This run uses the ASAP7 PDK with modified .lib files. The gates' delay, capacitance and power values were changed, so the results differ from those of the original ASAP7. The other PDK files (.lef, .gds, wire RC) are unchanged.

[src/rtl/slink_fifo_rd_stream.sv]
// -----------------------------------------------------------------------------
// slink_fifo_rd_stream
//
// Read-side front end for the async FIFO read port. It lives entirely in the
// read clock domain. It pops words through the FIFO's rinc/rempty/rdata port
// and presents them to downstream S-Link logic as a valid/ready stream.
//
// A 2-entry skid buffer (head/tail) decouples the FIFO pop strobe from
// downstream backpressure. Because of this, fifo_rinc never depends on i_ready.
//
// Handshake: a word transfers on a rising clk edge where o_valid=1 and
// i_ready=1. Once o_valid is raised, o_data stays stable until that transfer
// happens. The only exceptions are flush and reset, which withdraw o_valid.
//
// Ports:
//   clk, reset    read-domain clock; asynchronous active-high reset
//   fifo_rempty   FIFO empty flag
//   fifo_rdata    FIFO head word, meaningful while fifo_rempty=0
//   fifo_rinc     FIFO pop strobe
//   o_valid       output word valid
//   o_data        output word
//   i_ready       downstream accept
//   flush         synchronous drain: discard buffered words, empty the FIFO
//   clr_cnt       synchronous clear of both statistics counters
//   idle          nothing buffered and FIFO empty (clock-gate enable source)
//   xfer_cnt      completed output handshakes, wrapping
//   drop_cnt      words discarded by flush, saturating
//   dbg_state     occupancy state (0 EMPTY, 1 ONE, 2 TWO) for observation
// -----------------------------------------------------------------------------
module slink_fifo_rd_stream #(
    parameter int DATA_SIZE = 40,
    parameter int CNT_W     = 16
) (
    input  logic                 clk,
    input  logic                 reset,
    input  logic                 fifo_rempty,
    input  logic [DATA_SIZE-1:0] fifo_rdata,
    output logic                 fifo_rinc,
    output logic                 o_valid,
    output logic [DATA_SIZE-1:0] o_data,
    input  logic                 i_ready,
    input  logic                 flush,
    input  logic                 clr_cnt,
    output logic                 idle,
    output logic [CNT_W-1:0]     xfer_cnt,
    output logic [CNT_W-1:0]     drop_cnt,
    output logic [1:0]           dbg_state
);

    typedef enum logic [1:0] {
        EMPTY = 2'd0,
        ONE   = 2'd1,
        TWO   = 2'd2
    } state_t;

    state_t               state;
    logic [DATA_SIZE-1:0] head;
    logic [DATA_SIZE-1:0] tail;

    logic                 push;
    logic                 pop;
    logic [1:0]           held_cnt;
    logic [1:0]           drop_inc;
    logic [CNT_W+1:0]     drop_sum;
    logic [CNT_W-1:0]     drop_next;

    // During a flush the FIFO is drained regardless of buffer occupancy.
    assign fifo_rinc = ~reset & ~fifo_rempty & (flush | (state != TWO));
    assign push      = fifo_rinc & ~flush;
    assign o_valid   = (state != EMPTY) & ~flush;
    assign pop       = o_valid & i_ready;
    assign o_data    = head;
    assign idle      = fifo_rempty & (state == EMPTY);
    assign dbg_state = state;

    // Words lost to a flush in this cycle: the held words plus the word
    // popped from the FIFO. The held words can only be non-zero on the first
    // flush cycle, because flush forces EMPTY at the edge.
    always_comb begin
        held_cnt  = 2'd0;
        drop_inc  = 2'd0;
        drop_sum  = '0;
        drop_next = '0;
        case (state)
            ONE:     held_cnt = 2'd1;
            TWO:     held_cnt = 2'd2;
            default: held_cnt = 2'd0;
        endcase
        if (flush) begin
            drop_inc = held_cnt + {1'b0, fifo_rinc};
        end
        drop_sum = {2'b00, drop_cnt} + {{CNT_W{1'b0}}, drop_inc};
        // Saturate when any carry leaves the counter width (up to +3 per cycle).
        if (drop_sum[CNT_W+1:CNT_W] != 2'b00) begin
            drop_next = '1;
        end else begin
            drop_next = drop_sum[CNT_W-1:0];
        end
    end

    always_ff @(posedge clk or posedge reset) begin
        if (reset) begin
            state    <= EMPTY;
            head     <= '0;
            tail     <= '0;
            xfer_cnt <= '0;
            drop_cnt <= '0;
        end else begin
            if (flush) begin
                // Head/tail keep their contents; only the occupancy is discarded.
                state <= EMPTY;
            end else begin
                case (state)
                    EMPTY: begin
                        if (push) begin
                            state <= ONE;
                            head  <= fifo_rdata;
                        end
                    end
                    ONE: begin
                        if (push && pop) begin
                            head <= fifo_rdata;
                        end else if (push) begin
                            state <= TWO;
                            tail  <= fifo_rdata;
                        end else if (pop) begin
                            state <= EMPTY;
                        end
                    end
                    TWO: begin
                        // fifo_rinc is held low in TWO, so no push can arrive here.
                        if (pop) begin
                            state <= ONE;
                            head  <= tail;
                        end
                    end
                    default: state <= EMPTY;
                endcase
            end

            if (clr_cnt) begin
                xfer_cnt <= '0;
                drop_cnt <= '0;
            end else begin
                xfer_cnt <= xfer_cnt + {{(CNT_W-1){1'b0}}, pop};
                drop_cnt <= drop_next;
            end
        end
    end

endmodule
[config.mk]
export PLATFORM = asap7
export DESIGN_NAME = slink_fifo_rd_stream
export DESIGN_NICKNAME = d
export VERILOG_FILES = /design/src/rtl/slink_fifo_rd_stream.sv
export SDC_FILE = /design/constraint.sdc
export NUM_CORES = 1
export LEC_CHECK = 0
export ABC_AREA = 1
export BUFFER_PORTS_ARGS = -buffer_cell BUFx4_ASAP7_75t_R
export CELL_PAD_IN_SITES_DETAIL_PLACEMENT = 0
export CELL_PAD_IN_SITES_GLOBAL_PLACEMENT = 2
export CORE_AREA = 1.5 1.5 16.2 16.4
export CORNER = TC
export CTS_CLUSTER_SIZE = 16
export DETAILED_ROUTE_END_ITERATION = 8
export DIE_AREA = 0 0 17.7 17.9
export MAX_ROUTING_LAYER = M5
export PLACE_DENSITY = 0.95
export SLEW_MARGIN = 0
export SYNTH_ARGS = -nofsm -noshare
export SYNTH_HDL_FRONTEND = slang
export SYNTH_SLANG_ARGS = --single-unit
export TC_NLDM_LIB_FILES = /design/modified/asap7sc7p5t_AO_RVT_TT_nldm_211120.lib /design/modified/asap7sc7p5t_INVBUF_RVT_TT_nldm_220122.lib /design/modified/asap7sc7p5t_OA_RVT_TT_nldm_211120.lib /design/modified/asap7sc7p5t_SIMPLE_RVT_TT_nldm_211120.lib /design/modified/asap7sc7p5t_SEQ_RVT_TT_nldm_220123.lib
[constraint.sdc]
# times in ps, capacitances in fF
create_clock -name clk -period 1605 [get_ports clk]
set_input_delay 0 -clock clk [delete_from_list [all_inputs] [get_ports clk]]
set_output_delay 0 -clock clk [all_outputs]
set_load 5 [all_outputs]
[asap7_excerpts/config.mk]
# From asap7/config.mk (excerpt)
# A value set with ?= is a default, which the design's own settings replace.
export DONT_USE_CELLS          = *x1p*_ASAP7* *xp*_ASAP7*
export DONT_USE_CELLS          += SDF* ICG*
export IO_PLACER_H             ?= M4
export IO_PLACER_V             ?= M5
export MIN_ROUTING_LAYER       ?= M2
export MIN_CLK_ROUTING_LAYER   ?= M4
export MAX_ROUTING_LAYER       ?= M7
[asap7_excerpts/tech.lef]
# From asap7/lef/asap7_tech_1x_201209.lef (excerpt)
LAYER M1
  TYPE ROUTING ;
  DIRECTION VERTICAL ;
  PITCH 0.036 ;
  WIDTH 0.018 ;
END M1
LAYER M2
  TYPE ROUTING ;
  DIRECTION HORIZONTAL ;
  WIDTH 0.018 ;
  PITCH 0.045 0.036 ;
END M2
LAYER M3
  TYPE ROUTING ;
  DIRECTION VERTICAL ;
  PITCH 0.036 ;
  WIDTH 0.018 ;
END M3
LAYER M4
  TYPE ROUTING ;
  DIRECTION HORIZONTAL ;
  PITCH 0.048 ;
  WIDTH 0.024 ;
END M4
LAYER M5
  TYPE ROUTING ;
  DIRECTION VERTICAL ;
  PITCH 0.048 ;
  WIDTH 0.024 ;
END M5
LAYER M6
  TYPE ROUTING ;
  DIRECTION HORIZONTAL ;
  PITCH 0.064 ;
  WIDTH 0.032 ;
END M6
LAYER M7
  TYPE ROUTING ;
  DIRECTION VERTICAL ;
  PITCH 0.064 ;
  WIDTH 0.032 ;
  TYPE ROUTING ;
  DIRECTION VERTICAL ;
END M7
# From asap7/lef/asap7sc7p5t_28_R_1x_220121a.lef (excerpt)
SITE asap7sc7p5t
  CLASS CORE ;
  SIZE 0.054 BY 0.270 ;
END asap7sc7p5t
[asap7_excerpts/setRC.tcl]
# From asap7/setRC.tcl (excerpt)
# Resistance in kohm and capacitance in fF, per um of wire. Final timing uses extracted values instead.
set_layer_rc -layer M2 -resistance 4.62311E-02 -capacitance 1.84542E-01
set_layer_rc -layer M3 -resistance 3.63251E-02 -capacitance 1.53955E-01
set_layer_rc -layer M4 -resistance 2.03083E-02 -capacitance 1.89434E-01
set_layer_rc -layer M5 -resistance 1.93005E-02 -capacitance 1.71593E-01
set_layer_rc -layer M6 -resistance 1.18619E-02 -capacitance 1.76146E-01
set_layer_rc -layer M7 -resistance 1.25311E-02 -capacitance 1.47030E-01
set_wire_rc -signal -resistance 3.23151E-02 -capacitance 1.73323E-01
set_wire_rc -clock -resistance 5.13971E-02 -capacitance 1.44549E-01
[asap7_excerpts/modified/cells.lib]
/* modified .lib: these are not the original PDK's values */
/* Excerpt of the modified library that the flow read. It holds, for a selection of cell families,
   the type with the most instances after synthesis (run 1). Some cells of the worst setup path
   after synthesis (run 1) are included. Delay tables are given for some arcs of that path, cut to
   the rows and columns near its slews and loads. Of an arc's conditions, only those that set its
   delay on the path are kept. Further tables are examples, with their first few index points only.
   Units and nominal conditions, the same in each file, are given once. Everything else is left out.
   */
/* /design/modified/asap7sc7p5t_AO_RVT_TT_nldm_211120.lib (modified) */
library (asap7sc7p5t_AO_RVT_TT_nldm_211120) {
  delay_model : table_lookup;
  capacitive_load_unit (1,ff);
  leakage_power_unit : "1pW";
  time_unit : "1ps";
  voltage_unit : "1V";
  nom_voltage : 0.7;
  lu_table_template (delay_template_7x7_x1) {
    variable_1 : input_net_transition;
    variable_2 : total_output_net_capacitance;
  }
  power_lut_template (power_template_7x7_x1) {
    variable_1 : input_transition_time;
    variable_2 : total_output_net_capacitance;
  }
  cell (AO21x1_ASAP7_75t_R) {
    area : 0.08748;
    leakage_power () {
      value : 52.1732;
    }
    pin (Y) {
      direction : output;
      function : "(A1 * A2) + (B)";
      internal_power () {
        related_pin : "B";
        when : "(!A1 * !A2)";
        rise_power (power_template_7x7_x1) {
          index_1 ("5, 10");
          index_2 ("0.72, 1.44, 2.88");
          values ( \
            "0.0586218, 0.0609731, 0.0628981", \
            "0.056209, 0.0584275, 0.0604232" \
          );
        }
      }
    }
    pin (A1) {
      direction : input;
      capacitance : 0.66723;
    }
    pin (A2) {
      direction : input;
      capacitance : 0.684024;
    }
    pin (B) {
      direction : input;
      capacitance : 0.684884;
    }
  }
  cell (AOI21x1_ASAP7_75t_R) {
    area : 0.11664;
    pin (Y) {
      direction : output;
      function : "(!A1 * !B) + (!A2 * !B)";
      timing () {
        related_pin : "A2";
        timing_sense : negative_unate;
        timing_type : combinational;
        cell_rise (delay_template_7x7_x1) {
          index_1 ("20, 40");
          index_2 ("0.36, 0.72");
          values ( \
            "12.5938, 14.2575", \
            "15.831, 17.8532" \
          );
        }
      }
    }
    pin (A1) {
      direction : input;
      capacitance : 1.33502;
    }
    pin (A2) {
      direction : input;
      capacitance : 1.15595;
    }
    pin (B) {
      direction : input;
      capacitance : 1.36124;
    }
  }
}
/* /design/modified/asap7sc7p5t_INVBUF_RVT_TT_nldm_220122.lib (modified) */
library (asap7sc7p5t_INVBUF_RVT_TT_nldm_211120) {
  lu_table_template (delay_template_7x7_x1) {
    variable_1 : input_net_transition;
    variable_2 : total_output_net_capacitance;
  }
  cell (BUFx2_ASAP7_75t_R) {
    area : 0.0729;
    leakage_power () {
      value : 91.4054;
    }
    pin (Y) {
      direction : output;
      function : "A";
    }
    pin (A) {
      direction : input;
      capacitance : 0.491537;
    }
  }
  cell (BUFx6f_ASAP7_75t_R) {
    area : 0.1458;
    pin (Y) {
      direction : output;
      function : "A";
      timing () {
        related_pin : "A";
        timing_sense : positive_unate;
        timing_type : combinational;
        cell_rise (delay_template_7x7_x1) {
          index_1 ("40, 80");
          index_2 ("2.88, 5.76, 11.52");
          values ( \
            "42.7488, 47.0399, 54.4573", \
            "54.5076, 59.0001, 66.5465" \
          );
        }
      }
    }
    pin (A) {
      direction : input;
      capacitance : 1.10664;
    }
  }
  cell (INVx1_ASAP7_75t_R) {
    area : 0.04374;
    leakage_power () {
      value : 25.5794;
    }
    pin (Y) {
      direction : output;
      function : "!A";
      timing () {
        related_pin : "A";
        timing_sense : negative_unate;
        timing_type : combinational;
        cell_fall (delay_template_7x7_x1) {
          index_1 ("20, 40, 80");
          index_2 ("0.72, 1.44, 2.88, 5.76, 11.52, 23.04");
          values ( \
            "16.0687, 21.2651, 29.2587, 44.0382, 73.7744, 132.82", \
            "21.0977, 28.3379, 39.0873, 55.7279, 85.3115, 144.26", \
            "27.5984, 37.7115, 52.7826, 74.9566, 108.178, 167.201" \
          );
        }
      }
    }
    pin (A) {
      direction : input;
      capacitance : 0.743914;
    }
  }
}
/* /design/modified/asap7sc7p5t_OA_RVT_TT_nldm_211120.lib (modified) */
library (asap7sc7p5t_OA_RVT_TT_nldm_211120) {
  lu_table_template (delay_template_7x7_x1) {
    variable_1 : input_net_transition;
    variable_2 : total_output_net_capacitance;
  }
  cell (OA21x2_ASAP7_75t_R) {
    area : 0.10206;
    leakage_power () {
      value : 92.4674;
    }
    pin (Y) {
      direction : output;
      function : "(A1 * B) + (A2 * B)";
      timing () {
        related_pin : "A1";
        timing_sense : positive_unate;
        timing_type : combinational;
        cell_rise (delay_template_7x7_x1) {
          index_1 ("5, 10");
          index_2 ("1.44, 2.88");
          values ( \
            "32.8144, 38.5518", \
            "35.1805, 40.914" \
          );
        }
      }
    }
    pin (A1) {
      direction : input;
      capacitance : 0.610152;
    }
    pin (A2) {
      direction : input;
      capacitance : 0.64338;
    }
    pin (B) {
      direction : input;
      capacitance : 0.629919;
    }
  }
}
/* /design/modified/asap7sc7p5t_SIMPLE_RVT_TT_nldm_211120.lib (modified) */
library (asap7sc7p5t_SIMPLE_RVT_TT_nldm_211120) {
  lu_table_template (delay_template_7x7_x1) {
    variable_1 : input_net_transition;
    variable_2 : total_output_net_capacitance;
  }
  power_lut_template (power_template_7x7_x1) {
    variable_1 : input_transition_time;
    variable_2 : total_output_net_capacitance;
  }
  cell (AND2x2_ASAP7_75t_R) {
    area : 0.08748;
    pin (Y) {
      direction : output;
      function : "(A * B)";
      timing () {
        related_pin : "B";
        timing_sense : positive_unate;
        timing_type : combinational;
        cell_fall (delay_template_7x7_x1) {
          index_1 ("40, 80");
          index_2 ("1.44, 2.88");
          values ( \
            "31.1409, 34.3716", \
            "40.3309, 43.7727" \
          );
        }
      }
    }
    pin (A) {
      direction : input;
      capacitance : 0.386661;
    }
    pin (B) {
      direction : input;
      capacitance : 0.421058;
    }
  }
  cell (AND3x1_ASAP7_75t_R) {
    area : 0.08748;
    leakage_power () {
      value : 69.5244;
    }
    pin (Y) {
      direction : output;
      function : "(A * B * C)";
    }
    pin (A) {
      direction : input;
      capacitance : 0.471804;
    }
    pin (B) {
      direction : input;
      capacitance : 0.442412;
    }
    pin (C) {
      direction : input;
      capacitance : 0.441832;
    }
  }
  cell (FAx1_ASAP7_75t_R) {
    area : 0.20412;
    leakage_power () {
      value : 146.41;
    }
    pin (CON) {
      direction : output;
      function : "(!A * !B) + (!A * !CI) + (!B * !CI)";
      timing () {
        related_pin : "CI";
        timing_sense : negative_unate;
        timing_type : combinational;
        when : "(!A * B)";
        cell_rise (delay_template_7x7_x1) {
          index_1 ("20, 40, 80");
          index_2 ("1.44, 2.88");
          values ( \
            "41.7352, 58.1727", \
            "51.2408, 67.686", \
            "67.1905, 86.7223" \
          );
        }
      }
    }
    pin (SN) {
      direction : output;
      function : "(A * B * !CI) + (A * !B * CI) + (!A * B * CI) + (!A * !B * !CI)";
    }
    pin (A) {
      direction : input;
      capacitance : 2.06446;
    }
    pin (B) {
      direction : input;
      capacitance : 2.25628;
    }
    pin (CI) {
      direction : input;
      capacitance : 1.68874;
    }
  }
  cell (NAND2x1_ASAP7_75t_R) {
    area : 0.08748;
    leakage_power () {
      value : 64.7772;
    }
    pin (Y) {
      direction : output;
      function : "(!A) + (!B)";
      timing () {
        related_pin : "B";
        timing_sense : negative_unate;
        timing_type : combinational;
        cell_rise (delay_template_7x7_x1) {
          index_1 ("10, 20, 40, 80, 160");
          index_2 ("0.72, 1.44, 2.88");
          values ( \
            "14.43, 18.6994, 27.0401", \
            "18.8979, 23.8275, 32.1651", \
            "25.2418, 31.9675, 42.4384", \
            "34.2968, 43.589, 57.7741", \
            "47.5646, 60.0538, 79.5518" \
          );
        }
      }
    }
    pin (A) {
      direction : input;
      capacitance : 0.792146;
    }
    pin (B) {
      direction : input;
      capacitance : 0.792265;
    }
  }
  cell (NOR2x1_ASAP7_75t_R) {
    area : 0.08748;
    leakage_power () {
      value : 41.0314;
    }
    pin (Y) {
      direction : output;
      function : "(!A * !B)";
      timing () {
        related_pin : "B";
        timing_sense : negative_unate;
        timing_type : combinational;
        cell_fall (delay_template_7x7_x1) {
          index_1 ("40, 80, 160");
          index_2 ("0.72, 1.44, 2.88");
          values ( \
            "26.1259, 33.4722, 44.8094", \
            "34.5222, 44.3925, 60.0285", \
            "46.1276, 59.5959, 80.8688" \
          );
        }
      }
      internal_power () {
        related_pin : "B";
        rise_power (power_template_7x7_x1) {
          index_1 ("5, 10, 20");
          index_2 ("0.72, 1.44");
          values ( \
            "0.19843, 0.202319", \
            "0.192139, 0.198123", \
            "0.18782, 0.191008" \
          );
        }
      }
    }
    pin (A) {
      direction : input;
      capacitance : 1.07146;
    }
    pin (B) {
      direction : input;
      capacitance : 1.08838;
    }
  }
  cell (OR3x1_ASAP7_75t_R) {
    area : 0.08748;
    leakage_power () {
      value : 51.369;
    }
    pin (Y) {
      direction : output;
      function : "(A) + (B) + (C)";
      timing () {
        related_pin : "A";
        timing_sense : positive_unate;
        timing_type : combinational;
        cell_rise (delay_template_7x7_x1) {
          index_1 ("5, 10");
          index_2 ("0.72, 1.44, 2.88");
          values ( \
            "14.7682, 18.1652, 24.6206", \
            "16.6282, 20.0187, 26.4844" \
          );
        }
      }
    }
    pin (A) {
      direction : input;
      capacitance : 0.532358;
    }
    pin (B) {
      direction : input;
      capacitance : 0.497756;
    }
    pin (C) {
      direction : input;
      capacitance : 0.498013;
    }
  }
  cell (TIEHIx1_ASAP7_75t_R) {
    area : 0.04374;
    leakage_power () {
      value : 0.359502;
    }
    pin (H) {
      direction : output;
      function : "1";
    }
  }
  cell (XOR2x2_ASAP7_75t_R) {
    area : 0.16038;
    leakage_power () {
      value : 189.043;
    }
    pin (Y) {
      direction : output;
      function : "(A * !B) + (!A * B)";
      timing () {
        related_pin : "A";
        timing_sense : positive_unate;
        timing_type : combinational;
        when : "!B";
        cell_fall (delay_template_7x7_x1) {
          index_1 ("20, 40, 80");
          index_2 ("1.44, 2.88, 5.76");
          values ( \
            "52.9122, 59.126, 69.2936", \
            "64.1374, 70.3549, 80.549", \
            "81.333, 87.8523, 98.3584" \
          );
        }
      }
    }
    pin (A) {
      direction : input;
      capacitance : 0.911629;
    }
    pin (B) {
      direction : input;
      capacitance : 0.962311;
    }
  }
}
/* /design/modified/asap7sc7p5t_SEQ_RVT_TT_nldm_220123.lib (modified) */
library (asap7sc7p5t_SEQ_RVT_TT_nldm_220123) {
  lu_table_template (delay_template_7x7) {
    variable_1 : input_net_transition;
    variable_2 : total_output_net_capacitance;
  }
  power_lut_template (passive_power_template_7x1) {
    variable_1 : input_transition_time;
  }
  cell (DFFASRHQNx1_ASAP7_75t_R) {
    area : 0.37908;
    leakage_power () {
      value : 193.332;
    }
    pin (QN) {
      direction : output;
      function : "IQN";
      timing () {
        related_pin : "CLK";
        timing_sense : non_unate;
        timing_type : rising_edge;
        cell_rise (delay_template_7x7) {
          index_1 ("5, 10");
          index_2 ("0.72, 1.44");
          values ( \
            "92.8277, 102.215", \
            "95.9494, 105.334" \
          );
        }
      }
    }
    pin (CLK) {
      direction : input;
      capacitance : 0.569366;
      internal_power () {
        when : "(!D * !RESETN * !SETN * !QN)";
        rise_power (passive_power_template_7x1) {
          index_1 ("5, 10");
          values ( \
            "0.229632, 0.227133" \
          );
        }
      }
    }
    pin (D) {
      direction : input;
      capacitance : 0.690865;
    }
    pin (RESETN) {
      direction : input;
      capacitance : 0.909942;
    }
    pin (SETN) {
      direction : input;
      capacitance : 1.32772;
    }
    ff (IQN,IQNN) {
      clear : "!SETN";
      clocked_on : "CLK";
      next_state : "!D";
      preset : "!RESETN";
    }
  }
}
# results with the modified .lib
## Use of the excerpt's cells after synthesis (run 1)

Instances and area:

| library cell | number | total area (um^2) |
|---|---|---|
| NOR2x1 | 135 | 11.810 |
| AO21x1 | 131 | 11.460 |
| DFFASRHQNx1 | 114 | 43.215 |
| INVx1 | 85 | 3.718 |
| OA21x2 | 19 | 1.939 |
| BUFx2 | 19 | 1.385 |
| AOI21x1 | 17 | 1.983 |
| AND3x1 | 17 | 1.487 |
| AND2x2 | 12 | 1.050 |
| NAND2x1 | 11 | 0.962 |
| XOR2x2 | 10 | 1.604 |
| BUFx6f | 5 | 0.729 |
| OR3x1 | 5 | 0.437 |
| FAx1 | 1 | 0.204 |
| TIEHIx1 | 1 | 0.044 |
| types not in the excerpt (12) | 29 | 3.208 |
| all cells | 611 | 85.235 |

## Slew, load and delay along the worst setup path after synthesis (run 1)

No wires, ideal clock.

| start of the path | value |
|---|---|
| path type | flip-flop to flip-flop |
| launch clock arrival | 0.0 ps |

Arcs:

| library cell | arc | transitions | slew at the input (ps) | fanout | load (fF) | arc delay (ps) | arrival at the output (ps) |
|---|---|---|---|---|---|---|---|
| DFFASRHQNx1 | CLK to QN | rise to rise | 0.0 | 1 | 1.11 | 94.7 | 94.7 |
| BUFx6f | A to Y | rise to rise | 41.6 | 9 | 6.98 | 49.1 | 143.8 |
| INVx1 | A to Y | rise to fall | 26.8 | 3 | 6.23 | 50.4 | 194.2 |
| NAND2x1 | B to Y | fall to rise | 71.9 | 1 | 1.16 | 37.8 | 232.0 |
| AOI21x1 | A2 to Y | rise to fall | 41.2 | 1 | 0.38 | 12.6 | 244.5 |
| AND2x2 | A to Y | fall to fall | 20.2 | 2 | 1.70 | 26.3 | 270.9 |
| NAND2x1 | B to Y | fall to rise | 11.3 | 2 | 1.54 | 19.9 | 290.8 |
| INVx1 | A to Y | rise to fall | 52.4 | 1 | 1.69 | 33.3 | 324.1 |
| FAx1 | CI to CON | fall to rise | 37.1 | 2 | 2.05 | 56.8 | 380.9 |
| NOR2x1 | B to Y | rise to fall | 98.2 | 3 | 1.71 | 51.0 | 431.9 |
| AND2x2 | B to Y | fall to fall | 55.6 | 3 | 2.21 | 36.5 | 468.4 |
| NAND3x1 | C to Y | fall to rise | 15.3 | 3 | 2.45 | 35.7 | 504.1 |
| NOR2x1 | B to Y | rise to fall | 49.2 | 1 | 0.91 | 30.2 | 534.3 |
| XOR2x2 | A to Y | fall to fall | 43.5 | 1 | 1.15 | 64.4 | 598.7 |
| AOI21x1 | A2 to Y | fall to rise | 20.6 | 1 | 0.69 | 14.2 | 612.9 |

| end of the path | value |
|---|---|
| data arrival time | 612.9 ps |
| required time | 1558.5 ps |
| slack | 945.6 ps |

# results with the modified .lib
==> results of run 1 <==
==> kinds of logic (layout without fill, tap and decap cells) <==
kind of cell    count (synthesis)  after routing
flops                         114            114
other cells                     1            114
compound gates                171            171
buf+inv                       122            464
fa+ha+maj                       1              1
xor+xnor                       10             10
simple gates                  192            192
==> layer usage <==
layer / GRT usage (%) / vias up / routed length, um
M3: 13.7 / 304 / 865
M4: 2.94 / 72 / 169
M1: - / 2701 / -
M7: - / - / 0
M6: - / 0 / 0
M2: 16.5 / 3569 / 750
M5: 2.23 / 0 / 58
==> worst max-delay path, stage by stage, from the launching register on <==
cell,delay [ps]
DFFASRHQNx1,160
INVx2,36
AND2x2,38
INVx4,80
AOI21x1,43
BUFx2,61
FAx1,56
NOR2x1,61
AND2x2,40
NAND3x1,37
NOR2x1,31
XOR2x2,65
AOI21x1,15
==> area by class of cell <==
cell class	instances	area (sq um)	share of cell area [%]
Multi-Input combinational cell	374	34.9	28.0
Inverter	87	3.91	3.13
Sequential cell	114	43.2	34.6
Clock inverter	8	0.554	0.444
Tap cell	108	3.15	2.52
Timing Repair Buffer	346	29.1	23.3
Clock buffer	23	5.06	4.05
Tie cell	114	4.99	3.99
==> stage by stage <==
stage | worst slack, ps | std cells
after floorplan | 946 | 724
after global placement | 867 | 923
after detailed placement | 863 | 923
after CTS | 823 | 1146
after global routing | 807 | 1174
final | 837 | 1174
==> final timing paths <==
path                                                  to  cells past startpoint  slack [ps]
worst max-delay path              drop_cnt[13]$_DFF_PP0_                     12         837
worst max register to register    drop_cnt[13]$_DFF_PP0_                     12         837
min in group clk                   xfer_cnt[2]$_DFF_PP0_                      7           4
worst min-delay path            dbg_state[0]$_DFFE_PP0P_                      6           3
worst min register to register    xfer_cnt[11]$_DFF_PP0_                      1         111
max in group asynchronous         o_data[33]$_DFFE_PP0P_                      6        1486
==> state kept, by name, summed over array words and instances (netlist names) <==
signal,flops
xfer_cnt,16
o_data,40
drop_cnt,16
dbg_state,2
tail,40
==> cells in the final DEF (no fill, tap or decap), types with 2 or more instances in the layout <==
cell type	netlist	routed
INVx1	85	84
AOI21x1	17	17
OA21x2	19	19
INVx4	0	5
BUFx6f	5	3
OAI21x1	2	2
NOR2x1	135	135
BUFx10	0	17
NAND3x1	2	2
INVx2	2	6
BUFx2	19	219
XOR2x2	10	10
AND3x1	17	17
TIEHIx1	1	114
AND2x2	12	12
OR3x1	5	5
DFFASRHQNx1	114	114
BUFx3	6	3
AND4x1	5	5
AO21x1	131	131
BUFx4	0	123
OR2x2	2	2
NAND2x1	11	11
BUFx24	0	3
==> report_power, final <==
part / internal, mW / leakage, nW / switching (mW)
clock: 0.0524 / 5.43 / 0.0402
combinational: 0.0469 / 40.8 / 0.0578
sequential: 0.0879 / 12.5 / 0.0208
==> metrics.csv, run 1 <==
stage,metric,value,unit
outcome,status,completed,
critical_path,critical path endpoint category,flop,
yosys,"Seq/Total Area, Yosys",50.7,%
global_route,gr ovfl total,0,
critical_path,worst-path fanout max,48,
clock_network,clock latency on the worst-skew pair,151,ps
timing,Tmin final,768,ps
critical_path,Worst Path Arrival,881,ps
clock_network,CTS Sinks,114,
clock_network,CTS tree,built,
floorplanning,# IOs,123,
yosys,area share of the largest cell type after synthesis,50.7,%
floorplanning,Initial Utilization,39.8,%
global_route,GRT Total Usage,9.37,%
global_route,largest net degree at the start of global routing,81,
yosys,xor and xnor area share after synthesis,1.88,%
finish,Layout Nets,1101,
route,via-per-instance ratio,5.66,
route,routed wire length,1.84,mm
clock_network,post-cts hold buffer count,192,
yosys,"top cells by area, synth","DFFASRHQNx1 51%, NOR2x1 14%, AO21x1 13%",
route,DR vias,6646,
route,DRC errors left,0,
timing,worst hold slack,3.28,ps
clock_network,H-tree lvl count,4,
floorplanning,Site Rows,54,
timing,Slew @ Worst Pin,309,ps
min_path,Hold WC Path Type,in -> async,
critical_path,critical path class,reg -> reg,
pwr,Total Power,306,uW
yosys,main combinational cell family by area after synthesis,simple AND/OR/NAND/NOR gates,
placed_design,RD Place Congestion,0.564,
finish,Fillers,1124,
critical_path,CP Launch Type,flop,
floorplanning,Die Ht,17.9,um
finish,n_diodes,0,
yosys,Unique masters post-synth,27,
placed_design,# port buffers,122,
floorplanning,core area,214,sq um
pwr,Pwr Density,2450,nW/um^2
timing,final-report hold violation count,0,
yosys,most frequent cell after synthesis,NOR2x1,
timing,fmax,1300,MHz
yosys,warnings from Yosys,1,
yosys,Mapped Cells,611,
critical_path,WP data required,1718,ps
finish,Final Cell Area,125,sq um
timing,Final period util,47.9,%
placed_design,placed cell area,103,sq um
yosys,Yosys top cell by area,DFFASRHQNx1,
yosys,fraction of registers with async set/reset,100,%
route,routed len/inst,1.57,um
route,Final ANT Viol Nets,0,
global_route,vias in the first global route,6317,
timing,RSZ-0062 raised after global routing,no,
timing,Final TNS setup,0,ps
yosys,Simple-Gate Fraction of Synth Area,20.1,%
pwr,Worst IR Drop VDD,886,uV
flow_run,Max Cap Viol,0,
timing,Final setup viols,0,
floorplanning,die width,17.7,um
timing,final clock skew,8.47,ps
route,Initial DRC Count,113,
clock_network,clk buf depth,2,
finish,share of layout cells above drive strength 1,40.0,%
timing,slew margin rel.,3.42,%
critical_path,r2r startpoint,dbg_state[1]$_DFFE_PP0P_,
finish,area grow syn2layout,46.5,%
floorplanning,total die area,317,sq um
yosys,adder-cell share of the synthesized area,0.239,%
route,DRT Pass-1 Iters,4,
critical_path,CP startpoint,dbg_state[1]$_DFFE_PP0P_,
yosys,Post-Syn Area,85.2,sq um
placed_design,DP Wirelength,1.14,mm
timing,Max Slew Vio Count,0,
finish,Layout Utilization,58.3,%
clock_network,Worst-path clk slew,28,ps
yosys,Post-Syn Area per Cell,0.140,sq um
yosys,Main synth FF type,DFFASRHQNx1,
global_route,global-route wire length before repair,3.03,mm
clock_network,Setup Buffers After CTS,0,
pwr,leak pwr,58.7,nW
yosys,Post-synth top cells,"135 x NOR2x1, 131 x AO21x1, 114 x DFFASRHQNx1",
clock_network,root buf cell,BUFx4,
yosys,compound-gate portion of the synthesized area,18.8,%
yosys,"FF+latch count, synth",114,
clock_network,CTS buffer count,17,
(Power assumes the default switching activity.)
==> run 2, diff against run 1 <==
--- a/config.mk
+++ b/config.mk
@@ -9,13 +9,13 @@
 export BUFFER_PORTS_ARGS = -buffer_cell BUFx4_ASAP7_75t_R
 export CELL_PAD_IN_SITES_DETAIL_PLACEMENT = 0
 export CELL_PAD_IN_SITES_GLOBAL_PLACEMENT = 2
-export CORE_AREA = 1.5 1.5 16.2 16.4
+export CORE_AREA = 1.5 1.5 17.5 17.7
 export CORNER = TC
 export CTS_CLUSTER_SIZE = 16
 export DETAILED_ROUTE_END_ITERATION = 8
-export DIE_AREA = 0 0 17.7 17.9
+export DIE_AREA = 0 0 19 19.2
 export MAX_ROUTING_LAYER = M5
-export PLACE_DENSITY = 0.95
+export PLACE_DENSITY = 0.87
 export SLEW_MARGIN = 0
 export SYNTH_ARGS = -nofsm -noshare
 export SYNTH_HDL_FRONTEND = slang
==> constraint.sdc (replaced) <==
# times in ps, capacitances in fF
create_clock -name clk -period 620 [get_ports clk]
set_input_delay 0 -clock clk [delete_from_list [all_inputs] [get_ports clk]]
set_output_delay 0 -clock clk [all_outputs]
set_load 5 [all_outputs]
# results with the modified .lib
==> run 2 against run 1 <==
Compared with the run above: maximum frequency rose by 26%; clock power rose to 2.5 times the previous value; highest routed layer unchanged; clock skew rose by 0.75 ps; combinational power rose to 2.6 times the previous value; power rose to 2.6 times the previous value; largest cell class unchanged; worst setup slack got worse by 830 ps; critical path depth did not move; sequential share of layout area fell by 0.68 points; global-route usage fell by 1.1 points; via count rose by 1.1%; core utilization fell by 8.3 points; critical path type unchanged; sequential power rose to 2.6 times the previous value.
==> metrics.csv, run 2 (synthesis gave the netlist of run 1 again) <==
stage,metric,value,unit,change
outcome,status,completed,,
clock_network,CTS Sinks,114,,unchanged
timing,slew margin rel.,38.1,%,+35 points
finish,Final Cell Area,127,sq um,+2.0%
placed_design,placed cell area,105,sq um,+2.2%
finish,n_diodes,0,,unchanged
clock_network,clk buf depth,2,,unchanged
route,DRT Pass-1 Iters,4,,unchanged
min_path,Hold WC Path Type,in -> reg,,
timing,Final period util,98.5,%,+51 points
finish,most frequent cells in the layout,"221 x BUFx2, 135 x NOR2x1, 131 x AO21x1",,
finish,"most common cell after layout, fill and taps aside",BUFx2,,
route,via-per-instance ratio,5.58,,-1.4%
route,Initial DRC Count,118,,+4.4%
finish,share of layout cells above drive strength 1,41.6,%,+1.6 points
route,Final ANT Viol Nets,0,,unchanged
floorplanning,# IOs,123,,unchanged
route,DRC errors left,0,,unchanged
floorplanning,Die Ht,19.2,um,+7.3%
pwr,Pwr Density,6200,nW/um^2,+150%
floorplanning,core area,255,sq um,+19%
placed_design,pre-CTS setup slack,-4.09,ps,-867 ps
critical_path,worst-path fanout max,3,,-94%
clock_network,CTS tree,built,,
pwr,Worst IR Drop VDD,2750,uV,+210%
route,routed wire length,1.89,mm,+2.7%
timing,Setup WS post-layout,9.04,ps,-828 ps
finish,Fillers,1362,,+21%
timing,final clock skew,9.22,ps,+0.749 ps
flow_run,Max Cap Viol,0,,unchanged
critical_path,critical path endpoint category,flop,,
critical_path,CP Launch Type,flop,,
timing,fmax,1640,MHz,+26%
floorplanning,Site Rows,59,,+9.3%
finish,Layout Nets,1120,,+1.7%
clock_network,root buf cell,BUFx4,,
timing,Slew @ Worst Pin,198,ps,-111 ps
global_route,global-route wire length before repair,3.04,mm,+0.23%
critical_path,R2R depth,12,,unchanged
critical_path,Worst Path Arrival,727,ps,-154 ps
placed_design,# port buffers,122,,unchanged
timing,Max Slew Vio Count,0,,unchanged
timing,final-report hold violation count,0,,unchanged
clock_network,H-tree lvl count,4,,unchanged
placed_design,DP Wirelength,1.24,mm,+8.3%
finish,Layout Utilization,50.0,%,-8.3 points
floorplanning,total die area,365,sq um,+15%
floorplanning,die width,19,um,+7.3%
finish,Finished Layout Cells,1203,,+2.5%
critical_path,WP data required,736,ps,-982 ps
timing,Final setup viols,0,,unchanged
min_path,WHS Path Cells,6,,
global_route,vias in the first global route,6322,,+0.079%
global_route,gr ovfl total,0,,unchanged
finish,area grow syn2layout,49.5,%,
global_route,largest net degree at the start of global routing,60,,-26%
clock_network,Worst-path clk slew,29,ps,about the same
route,routed len/inst,1.57,um,+0.18%
timing,Tmin final,611,ps,-157 ps
clock_network,clock latency on the worst-skew pair,153,ps,+2 ps
global_route,GRT Total Usage,8.25,%,-1.1 points
placed_design,RD Place Congestion,0.564,,about the same
timing,RSZ-0062 raised after global routing,yes,,
route,DR vias,6716,,+1.1%
pwr,Total Power,790,uW,+160%
critical_path,critical path class,reg -> reg,,
placed_design,Placed Cells,948,,+2.7%
floorplanning,Initial Utilization,33.5,%,-6.3 points
clock_network,CTS buffer count,17,,unchanged
pwr,leak pwr,61.4,nW,+4.5%
## run 2: cell types whose count changed in the layout (fill, tap and decap cells not counted), sizes merged
cell / delta
BUF: +16
INV: +3
## run 2: final cells by class
class | count | area [sq um] | share of cell area, %
clock buffers | 20 | 4.45 | 3.49
clock inverters | 11 | 0.919 | 0.721
inverters | 87 | 4.02 | 3.16
multi-input cells | 374 | 35.3 | 27.7
flip-flops and latches | 114 | 43.2 | 33.9
well taps | 118 | 3.44 | 2.70
tie cells | 114 | 4.99 | 3.91
repair buffers | 365 | 31.1 | 24.4
## run 2: worst max-delay path: stages (launching register included)
cell and delay (ps):
DFFASRHQNx1 159, NAND2x1 53, AOI21x1 16, AND2x4 25, NAND2x2 17, INVx2 21
FAx1 51, NOR2x1 56, AND2x2 42, NAND3x2 25, NOR2x1 28, XOR2x2 66
AOI21x1 15
## run 2: worst paths after layout
path	start	endpoint	slack [ps]
min reg2reg	drop_cnt[15]$_DFF_PP0_	drop_cnt[15]$_DFF_PP0_	102
max reg2reg	dbg_state[1]$_DFFE_PP0P_	drop_cnt[13]$_DFF_PP0_	9
max	dbg_state[1]$_DFFE_PP0P_	drop_cnt[13]$_DFF_PP0_	9
min	i_ready	dbg_state[1]$_DFFE_PP0P_	7
min in group asynchronous	reset	o_data[39]$_DFFE_PP0P_	9
max in group asynchronous	reset	tail[5]$_DFFE_PP0P_	540
## run 2: per-stage QoR
step	TNS, ps	hold WS [ps]
3_5_place_dp	-4.09	46.1
2_1_floorplan	0	1.23
4_1_cts	0	-53.3
5_1_grt	-12.5	4.05
3_3_place_gp	0	46.1
6_report	0	6.59
## run 2: per-layer routing
layer	routed length, um	vias up	part of all wire [%]	GRT usage (%)
M7	0	-	0	-
M6	0	0	0	-
M5	69	0	3.6	1.89
M4	149	70	7.9	2.50
M3	871	287	46	12.0
M2	802	3621	42	14.8
M1	-	2738	-	-
## run 2: where the power goes
group          internal [mW]  switching, mW
registers              0.227         0.0532
clock network          0.122          0.112
logic                  0.124          0.151
## run 2: what timing repair did
| item | 4_1_cts | 5_1_grt |
|---|---|---|
| setup endpoints to repair | 2 | 5 |
| setup buffers | 0 | 2 |
| pin swaps | 2 | 7 |
| hold buffers | 200 | 22 |
| hold endpoints to repair | 144 | 22 |
==> run 3, diff against run 2 <==
--- a/config.mk
+++ b/config.mk
@@ -5,17 +5,16 @@
 export SDC_FILE = /design/constraint.sdc
 export NUM_CORES = 1
 export LEC_CHECK = 0
-export ABC_AREA = 1
 export BUFFER_PORTS_ARGS = -buffer_cell BUFx4_ASAP7_75t_R
 export CELL_PAD_IN_SITES_DETAIL_PLACEMENT = 0
 export CELL_PAD_IN_SITES_GLOBAL_PLACEMENT = 2
-export CORE_AREA = 1.5 1.5 17.5 17.7
+export CORE_AREA = 1.5 1.5 17.6 17.8
 export CORNER = TC
 export CTS_CLUSTER_SIZE = 16
 export DETAILED_ROUTE_END_ITERATION = 8
-export DIE_AREA = 0 0 19 19.2
+export DIE_AREA = 0 0 19.1 19.3
 export MAX_ROUTING_LAYER = M5
-export PLACE_DENSITY = 0.87
+export PLACE_DENSITY = 0.86
 export SLEW_MARGIN = 0
 export SYNTH_ARGS = -nofsm -noshare
 export SYNTH_HDL_FRONTEND = slang
# results with the modified .lib
==> run 3 against run 2 <==
Compared with the run above: flip-flop and latch count did not move; area after synthesis rose by 1.6%; sequential power fell by 25%; maximum frequency fell by 1.1%; sequential share of layout area rose by 0.71 points; global-route usage rose by 0.075 points; largest power group is now the clock network; routed wire length fell by 1.7%; largest cell class unchanged; power fell by 24%; worst setup slack got worse by 6.6 ps; critical path depth fell by 1; critical path type unchanged; highest routed layer unchanged.
==> metrics.csv, run 3 <==
stage,metric,value,unit,change
outcome,status,completed,,
critical_path,Worst Path Arrival,735,ps,+8 ps
finish,most frequent cells in the layout,"180 x BUFx2, 123 x BUFx4, 114 x DFFASRHQNx1, 114 x TIEHIx1, 95 x OA21x2",,
placed_design,DP Wirelength,1.20,mm,-2.6%
global_route,largest net degree at the start of global routing,84,,+40%
yosys,fraction of registers with async set/reset,100,%,unchanged
timing,Max Slew Vio Count,0,,unchanged
timing,Slew @ Worst Pin,171,ps,-27.6 ps
finish,Layout Nets,1064,,-5.0%
yosys,Post-synth top cells,"114 x DFFASRHQNx1, 95 x OA21x2, 85 x NAND2x1",,
route,via-per-instance ratio,5.69,,+1.9%
critical_path,R2R depth,11,,-1
pwr,Worst IR Drop VDD,1880,uV,-32%
min_path,Hold Crit Endpoint,dbg_state[1]$_DFFE_PP0P_,,
floorplanning,# IOs,123,,unchanged
yosys,"Seq/Total Area, Yosys",49.9,%,-0.79 points
min_path,hold wc startpoint,flush,,
yosys,Post-Syn Area,86.6,sq um,+1.6%
timing,Tmin final,618,ps,+6.60 ps
yosys,"top cells by area, synth","DFFASRHQNx1 50%, OA21x2 11%, NAND2x1 8.6%",,
min_path,Hold WC Path Type,in -> reg,,
placed_design,# port buffers,122,,unchanged
timing,Final period util,99.6,%,+1.1 points
critical_path,CP Launch Type,flop,,
pwr,leak pwr,66.5,nW,+8.3%
route,highest metal used,M5,,
finish,Layout Utilization,48.8,%,-1.2 points
clock_network,CTS buffer count,17,,unchanged
critical_path,Crit-path slowest cell,DFFASRHQNx1,,
route,DR vias,6532,,-2.7%
floorplanning,Site Rows,59,,unchanged
critical_path,CP cell instances,INVx8 -> OR3x1 -> AO21x1 -> NOR2x1 -> FAx1 -> OR3x1 -> BUFx3 -> OR2x2 -> OR3x1 -> XNOR2x2 -> OA21x2,,
clock_network,H-tree lvl count,4,,unchanged
clock_network,root buf cell,BUFx4,,
yosys,"FF+latch count, synth",114,,unchanged
clock_network,clk buf depth,2,,unchanged
timing,RSZ-0062 raised after global routing,yes,,
timing,Final setup viols,0,,unchanged
floorplanning,die width,19.1,um,+0.53%
floorplanning,Initial Utilization,33.9,%,+0.41 points
global_route,gr ovfl total,0,,unchanged
global_route,GRT Total Usage,8.32,%,+0.075 points
yosys,most frequent cell after synthesis,DFFASRHQNx1,,
finish,n_diodes,0,,unchanged
critical_path,FF-to-FF End,drop_cnt[7]$_DFF_PP0_,,
route,Initial DRC Count,138,,+17%
placed_design,RD Place Congestion,0.555,,-1.6%
yosys,Unique masters post-synth,32,,+19%
route,DRC errors left,0,,unchanged
critical_path,critical path endpoint category,flop,,
yosys,Mapped Cells,598,,-2.1%
yosys,warnings from Yosys,1,,unchanged
finish,area grow syn2layout,44.1,%,
timing,worst hold slack,6.50,ps,-0.0863 ps
route,routed len/inst,1.62,um,+3.0%
critical_path,worst-path fanout max,5,,+2
floorplanning,core area,255,sq um,+0.34%
critical_path,critical path class,reg -> reg,,
finish,share of layout cells above drive strength 1,47.8,%,+6.2 points
flow_run,Max Cap Viol,0,,unchanged
timing,final clock skew,9.35,ps,+0.132 ps
yosys,Post-Syn Area per Cell,0.145,sq um,+3.8%
clock_network,Worst-path clk slew,29,ps,about the same
timing,fmax,1620,MHz,-1.1%
route,M4 wire len,199,um,+34%
route,routed wire length,1.86,mm,-1.7%
critical_path,WP data required,737,ps,about the same
finish,"most common cell after layout, fill and taps aside",BUFx2,,
clock_network,CTS tree,built,,
route,Final ANT Viol Nets,0,,unchanged
clock_network,clock latency on the worst-skew pair,152,ps,about the same
timing,slew margin rel.,46.7,%,+8.6 points
floorplanning,Die Ht,19.3,um,+0.52%
global_route,global-route wire length before repair,3.13,mm,+3.0%
critical_path,r2r startpoint,dbg_state[1]$_DFFE_PP0P_,,
route,M3 WL post-DR,843,um,-3.2%
yosys,Yosys top cell by area,DFFASRHQNx1,,
min_path,WHS Path Cells,6,,unchanged
clock_network,CTS Sinks,114,,unchanged
yosys,Main synth FF type,DFFASRHQNx1,,
global_route,vias in the first global route,6455,,+2.1%
timing,final-report hold violation count,0,,unchanged
route,DRT Pass-1 Iters,3,,-1
floorplanning,total die area,369,sq um,+1.0%
critical_path,CP most frequent cell,OR3x1,,
yosys,area share of the largest cell type after synthesis,49.9,%,-0.79 points
critical_path,CP peak stage delay,166,ps,+7 ps
critical_path,reg2reg setup slack,2,ps,-7 ps
pwr,Pwr Density,4790,nW/um^2,-23%
route,M2 wire length,768,um,-4.2%
-- run 3: layout make-up --
cell class,instances,area (sq um)
Clock buffer,18,3.81
Timing Repair Buffer,322,28.0
Tap cell,118,3.44
Fill cell,1376,131
Inverter,82,3.78
Sequential cell,114,43.2
Tie cell,114,4.99
Multi-Input combinational cell,366,35.9
Clock inverter,14,1.66
-- run 3: layer usage --
layer,global-route usage (%),vias up
M7,-,-
M1,-,2638
M2,15.1,3526
M4,2.89,52
M5,1.64,0
M6,-,0
M3,11.9,316
-- run 3: worst max path at each step --
stage | from | end | cells past startpoint
global route | dbg_state[1]$_DFFE_PP0P_ | drop_cnt[7]$_DFF_PP0_ | 11
detailed placement | dbg_state[1]$_DFFE_PP0P_ | drop_cnt[13]$_DFF_PP0_ | 10
finish | dbg_state[1]$_DFFE_PP0P_ | drop_cnt[7]$_DFF_PP0_ | 11
CTS | dbg_state[1]$_DFFE_PP0P_ | drop_cnt[7]$_DFF_PP0_ | 11
floorplan | dbg_state[1]$_DFFE_PP0P_ | drop_cnt[2]$_DFF_PP0_ | 13
global placement | dbg_state[1]$_DFFE_PP0P_ | drop_cnt[13]$_DFF_PP0_ | 10
-- run 3: kinds of logic (layout without fill, tap and decap cells) --
family,count (synthesis),after routing,share of synthesized area [%]
adder cells (fa/ha/maj),1,1,0.236
other,1,114,0.0505
XOR/XNOR,17,17,3.15
AO/OA/AOI/OAI,158,158,18.3
buffers and inverters,117,436,8.69
flip-flops,114,114,49.9
AND/OR/NAND/NOR,190,190,19.6
-- run 3: stage by stage --
| stage | instances | instance area, sq um | worst slack, ps | TNS (ps) | total power, mW |
|---|---|---|---|---|---|
| floorplan | 711 | 91.9 | -62.0 | -680 | 0.316 |
| global placement | 933 | 106 | -10.4 | -11.8 | 0.354 |
| detailed placement | 933 | 106 | -16.7 | -46.4 | 0.354 |
| CTS | 1148 | 125 | 0.970 | 0 | 0.604 |
| global route | 1148 | 125 | -17.1 | -98.1 | 0.623 |
| finish | 1148 | 125 | 2.44 | 0 | 0.598 |
-- run 3: critical path: cells and delay by family (launching register included) --
kind	cells	cell delay, ps
adders and majority gates	1	45
xor gates and xnor gates	1	53
AOI/OAI and AO/OA	2	64
buffers and inverters	2	70
and+or+nand+nor	5	183
DFF	1	166
-- run 3: where the power goes --
part,internal [mW],total [mW],switching [mW]
Clock,0.106,0.225,0.119
Sequential,0.188,0.212,0.0238
Combinational,0.0733,0.162,0.0882
Total,0.368,0.598,0.231
-- run 3: timing repair --
action,in CTS,in global routing
pin swaps,4,3
hold buffers,182,0
setup endpoints to repair,9,16
setup buffers,1,1
endpoints found under the hold margin,139,0
